--- src/rtl/tdm_demux4.sv ---
// Receive side of the 4-lane TDM link: de-interleaves 4-beat frames from the shared bus
// and presents each complete frame atomically on out1..out4 with a one-cycle out_valid.
//
// state   | meaning
// HUNT    | not aligned, waiting for a beat with in_sof=1
// COLLECT | aligned, sel is the slot expected for the next accepted beat
module tdm_demux4 #(
    parameter int WIDTH = 4
) (
    input  logic             clk,
    input  logic             rst,
    input  logic [WIDTH-1:0] in,
    input  logic             in_valid,
    input  logic             in_sof,
    output logic [WIDTH-1:0] out1,
    output logic [WIDTH-1:0] out2,
    output logic [WIDTH-1:0] out3,
    output logic [WIDTH-1:0] out4,
    output logic             out_valid,
    output logic [1:0]       sel,
    output logic             sync_err
);

    localparam logic [0:0] HUNT    = 1'b0;
    localparam logic [0:0] COLLECT = 1'b1;

    logic [0:0]       state;
    logic [WIDTH-1:0] stage0;
    logic [WIDTH-1:0] stage1;
    logic [WIDTH-1:0] stage2;

    always_ff @(posedge clk) begin
        if (rst) begin
            state     <= HUNT;
            sel       <= 2'd0;
            stage0    <= '0;
            stage1    <= '0;
            stage2    <= '0;
            out1      <= '0;
            out2      <= '0;
            out3      <= '0;
            out4      <= '0;
            out_valid <= 1'b0;
            sync_err  <= 1'b0;
        end else begin
            out_valid <= 1'b0;
            sync_err  <= 1'b0;
            if (in_valid) begin
                case (state)
                    HUNT: begin
                        if (in_sof) begin
                            stage0 <= in;
                            sel    <= 2'd1;
                            state  <= COLLECT;
                        end
                    end
                    default: begin
                        if (sel == 2'd0) begin
                            if (in_sof) begin
                                stage0 <= in;
                                sel    <= 2'd1;
                            end else begin
                                sync_err <= 1'b1;
                                sel      <= 2'd0;
                                state    <= HUNT;
                            end
                        end else if (in_sof) begin
                            // Premature SOF restarts the frame on this beat.
                            sync_err <= 1'b1;
                            stage0   <= in;
                            sel      <= 2'd1;
                        end else begin
                            case (sel)
                                2'd1: stage1 <= in;
                                2'd2: stage2 <= in;
                                default: begin
                                    out1      <= stage0;
                                    out2      <= stage1;
                                    out3      <= stage2;
                                    out4      <= in;
                                    out_valid <= 1'b1;
                                end
                            endcase
                            sel <= sel + 2'd1;
                        end
                    end
                endcase
            end
        end
    end

endmodule
--- config.mk ---
export PLATFORM = ihp-sg13g2
export DESIGN_NAME = tdm_demux4
export DESIGN_NICKNAME = d
export VERILOG_FILES = /design/src/rtl/tdm_demux4.sv
export SDC_FILE = /design/constraint.sdc
export NUM_CORES = 1
export LEC_CHECK = 0
export BUFFER_PORTS_ARGS = -buffer_cell sg13g2_buf_2
export CELL_PAD_IN_SITES_DETAIL_PLACEMENT = 1
export CELL_PAD_IN_SITES_GLOBAL_PLACEMENT = 1
export CORE_MARGIN = 20
export CORE_UTILIZATION = 35
export CTS_CLUSTER_SIZE = 6
export DETAILED_ROUTE_END_ITERATION = 10
export GPL_TIMING_DRIVEN = 0
export HOLD_SLACK_MARGIN = 0.06
export PLACE_DENSITY = 0.69
export SLEW_MARGIN = 20
export SYNTH_ARGS = -nofsm -noshare
export SYNTH_HDL_FRONTEND = slang
export SYNTH_SLANG_ARGS = --single-unit
--- constraint.sdc ---
create_clock -name clk -period 1.9 [get_ports clk]
set_input_delay 0.38 -clock clk [delete_from_list [all_inputs] [get_ports clk]]
set_output_delay 0.38 -clock clk [all_outputs]
set_load 0.005 [all_outputs]
### Yosys cells after proc, flatten, opt, wreduce, memory -nomap -nowiden

Cells that the tools add are included.

| operators by class | value |
|---|---|
| add/subtract/negate cells | 1 |
| multipliers | 0 |
| div/mod/pow operators | 0 |
| $lt $le $gt $ge | 0 |
| equality and inequality tests | 2 |
| shift operators | 0 |
| multiplexer cells | 11 |
| bitwise logic cells | 5 |
| reductions and logical operators | 10 |

Operators by type and width:

| operator | count |
|---|---|
| 5-bit AND reduction | 3 |
| 2-bit two-way mux | 4 |
| 1-bit two-way mux | 7 |
| 1-bit NOT | 5 |
| 5-bit OR reduction | 1 |
| 2-bit AND reduction | 2 |
| 3-bit OR reduction | 1 |
| 2-bit by 1-bit adder with 2-bit output (second input constant) | 1 |
| 2-bit by 1-bit == test with 1-bit output (second input constant) | 1 |
| 2-bit == test (second input constant) | 1 |
| 2-bit logical NOT | 1 |
| 2-bit nonzero test | 1 |
| 2-bit OR reduction | 1 |

| word-level totals | value |
|---|---|
| bits in registers | 33 |
| bits in latches | 0 |
| RAM bits | 0 |
| bits in read-only memories | 0 |
| bits of input ports | 8 |
| word-level logic and storage cells | 40 |
| memories kept | 0 |

### Logic depth before layout (Yosys ltp)

| depth | value |
|---|---|
| depth after elaboration | 4 |
| mapped depth | 6 |
| depth with buffers taken out | 3 |

### Worst setup path after synthesis

Ideal clock, no wire load.

| timing path | value |
|---|---|
| path type | input to register |
| start | input port in_sof |
| end | register out2[0] |
| library setup time | 0.118 ns |
| arrival time | 0.986 ns |
| path slack | 0.796 ns |
| stages on the path | 6 |
| buffers on the path | 3 |
| path through | buf_8 > nand3b_1 > or2_1 > buf_4 > buf_8 > mux2_1 |

| on the way | value |
|---|---|
| word-level cells in the longest chain between the ends | 2 |

RTL lines:

| item | RTL line | text |
|---|---|---|
| start, declared | 14 | `input logic in_sof,` |
| 1-bit NOT (no line) | n/a |  |
| 5-bit AND reduction (no line) | n/a |  |
| end signal, assigned | 78 | `out2 <= stage1;` |
| end, declared | 16 | `output logic [WIDTH-1:0] out2,` |

Every way passes these cells.
A chain may end at the register's enable or synchronous reset.

### Worst setup path in the final report

| timing path | value |
|---|---|
| start | input port in_valid |
| end | register out4[0] |

| on the way | value |
|---|---|
| word-level cells in the longest chain between the ends | 1 |

RTL lines:

| item | RTL line | text |
|---|---|---|
| start, declared | 13 | `input logic in_valid,` |
| 5-bit AND reduction (no line) | n/a |  |
| end signal, assigned | 80 | `out4 <= in;` |
| end, declared | 18 | `output logic [WIDTH-1:0] out4,` |

Every way passes these cells.

==> summary.md <==
| Metric | Value |
|---|---|
| Sum Neg Setup Slack | `0 ns` |
| DR pass1 iterations | `4` |
| Power Density | `~400 nW/um^2` |
| Internal power | `roughly 0.0012 W` |
| Die span in x | `130 um` |
| Port Buf Inserts | `24` |
| GRT Metal3 Usage | `7.16%` |
| RSZ-0062 raised after global routing | `no` |
| # DRC | `0` |
| Top Ports | `28` |
| Die ar. | `16800 sq um` |
| Final net count | `218` |
| CP Launch Type | `input pin` |
| Worst rel slew slack | `84.9%` |
| Crit path max fanout | `8` |
| Worst path slowest cell | `buf_1` |
| GR Util Metal4 | `0%` |
| Sw power | `0.000211 W` |
| Reg2Reg Launch Point | `sel[1]` |
| Post-CTS Resized | `0` |
| Fin crit share | `between 70% and 80%` |
| Total Wirelength | `4.99 mm` |
| Worst-skew pair later-pin latency | `around 0.22 ns` |
| Syn_area_per_cell | `20.7 sq um` |
| Max Transition Viols Final | `0` |
| Max-fanout violation count | `0` |
| Row cnt | `22` |
| Drt wl/cell | `approximately 23 um` |
| Top_reg_cell synth | `dfrbpq_1` |
| CTS tree | `done` |
| Iter 0 DRT Violations | `44` |
| Achievable Freq | `747 MHz` |
| # Taps | `0` |
| Yosys warnings | `1` |
| Initial antenna violation count | `0` |
| Core area | `about 7400 sq um` |
| Crit-path leading delay family | `buffers and inverters` |
| Routability Congestion | `0.498` |
| Part of the Yosys area used for sequential elements | `57.5%` |
| Hold Crit Class | `flip-flop to flip-flop` |
| First-pass GRT wire length | `between 8 and 9 mm` |
| Sw Share | `15.5%` |
| Detail Route Antenna Nets | `0` |
| Register bit total from synthesis | `33` |
| Max-cap violations | `0` |
| Vias in the first global route | `around 1300` |
| Crit. Startpoint | `in_valid` |
| Setup ws final | `0.561 ns` |
| # hold bufs at CTS | `0` |
| Worst slew pin tran | `between 0.3 and 0.4 ns` |
| Post-CTS Setup Repair Bufs | `0` |
| CTS root buf | `buf_4` |
| Proportion of layout cells with a drive suffix above 1 | `between 10% and 20%` |
| Clock network power share | `26.4%` |
| H-tree level count | `3` |
| Area grow syn2layout | `23.8%` |
| Setup WS pre-CTS | `0.330 ns` |
| Syn Inst Count | `136` |
| Post-synthesis cell area | `about 2800 sq um` |
| Max incr delay on CP | `0.18 ns` |
| CP Buf/Inv Count | `5` |
| Num CTS Buffers | `9` |
| Reg power frac | `a little over two thirds` |
| Final setup violation count | `0` |
| Logic pwr share | `3.9%` |
| Cells along the critical path | `buf_8 > buf_1 > nand3b_1 > or2_1 > buf_4 > buf_8 > buf_1 > mux2_1` |
| Clock transition at the registers of the reported paths | `0.04 ns` |
| Antenna diode count | `0` |
| Critical path class | `input pin to flip-flop` |
| Total congestion overflow | `0` |
| Chip Height | `approximately 130 um` |
| VDD IR max | `slightly below 4 mV` |
| Largest net degree at the start of global routing | `9` |
| Setup crit end kind | `flip-flop` |
| Distinct cells, synth | `19` |
| GR Util All Layers | `4.47%` |
| Initial Util | `a little under two fifths` |
| Outcome | `complete, no violations` |
| Drt via density | `5.07` |
| Critical Path AT | `1.44 ns` |
| Fin crit period | `around 1.3 ns` |
| GRT Max-Usage Layer | `Metal2` |
| Worst hold start | `stage0[0]` |
| GRT Metal2 Usage | `approximately 11%` |
| Clk sinks | `33` |
| Final Hold Violating Endpoints | `0` |
| Vias | `1089` |
| Clock skew | `roughly 0.0028 ns` |
| Placed wire-length estimate | `about 3.9 mm` |
| Leak | `roughly 250 nW` |
| Worst EP required | `2.01 ns` |
| Clock tree buffer depth | `2` |
==> registers in the layout, summed over array words and instances, names as in the netlist <==
| register | count |
|---|---|
| sel | 2 |
| state | 1 |
| stage2 | 4 |
| sync_err | 1 |
| out_valid | 1 |
| stage1 | 4 |
| out1 | 4 |
| out3 | 4 |
| stage0 | 4 |
| out2 | 4 |
| out4 | 4 |
==> placed cells by master (no fill, tap or decap) <==
cell type / n
nand3_1: 4
nor2b_1: 34
buf_4: 10
buf_1: 12
nand2b_1: 2
nand3b_1: 2
nor3_1: 2
nand2_1: 7
a21oi_1: 6
o21ai_1: 3
or3_1: 1
xnor2_1: 1
dfrbpq_1: 33
mux2_1: 25
nor2_1: 3
tiehi: 33
buf_2: 24
inv_1: 8
buf_8: 3
or2_1: 2
==> worst paths after layout <==
check | to | slack [ns] | cells after the start
hold reg to reg | stage0[0] | 0.30 | 2
setup / recovery | out4[0] | 0.56 | 8
hold / removal | stage0[0] | 0.30 | 2
setup reg to reg | out4[0] | 0.71 | 6
==> layer usage <==
metal / up-vias / wire length, um
Metal1: 600 / -
Metal2: 487 / 2670
Metal3: 2 / 2300
Metal4: 0 / 15
Metal5: - / 0
==> stage by stage <==
stage	std cells	power [W]	area (sq um)	hold slack, ns	utilization, %
CTS	215	0.00138	3480	0.305	46.9
floorplan	168	0.000997	3040	0.276	-
global route	215	0.00142	3480	0.329	46.9
global placement	192	0.00101	3260	0.285	43.9
detailed placement	199	0.00101	3310	0.293	44.6
finish	215	0.00136	3480	0.303	46.9
==> cells in the mapped netlist, types with 2 or more instances <==
cell / count / area (sq um)
nand2_1: 7 / 50.8
nor2b_1: 34 / 308
a21oi_1: 6 / 54.4
nand3_1: 4 / 36.3
nor2_1: 3 / 21.8
buf_8: 3 / 70.8
mux2_1: 25 / 454
buf_1: 5 / 36.3
nand2b_1: 2 / 18.1
or2_1: 2 / 18.1
nand3b_1: 2 / 25.4
nor3_1: 2 / 18.1
o21ai_1: 3 / 27.2
dfrbpq_1: 33 / 1620
==> power groups by stage <==
stage	sequential (W)	clock [W]	combinational [W]
CTS	0.000950	0.000374	0.0000524
global route	0.000950	0.000409	0.0000598
floorplan	0.000961	0	0.0000359
global placement	0.000961	0	0.0000488
detailed placement	0.000962	0	0.0000522
finish	0.000950	0.000361	0.0000527
==> cell families after synthesis <==
group	count (synthesis)	share of synthesized area [%]
other	1	0.258
XOR/XNOR	1	0.516
multiplexers	25	16.1
AND/OR/NAND/NOR	57	18.1
flip-flops	33	57.5
buffers and inverters	10	4.52
AO/OA/AOI/OAI	9	2.91
==> worst reg2reg max path, stage by stage, from the launching register on <==
cell,delay (ns)
dfrbpq_1,0.23
nand3b_1,0.16
or2_1,0.15
buf_4,0.09
buf_8,0.08
buf_1,0.18
mux2_1,0.18
==> final cells by class <==
type / instances / area (sq um)
timing repair buffer: 31 / 269
buffer: 9 / 122
tie: 33 / 240
multi-input combinational: 92 / 1060
sequential: 33 / 1620
inverter: 1 / 5.44
clock inverter: 7 / 38.1
fill: 503 / 3940
clock buffer: 9 / 131
No activity file was read; power rests on OpenSTA's default activity.
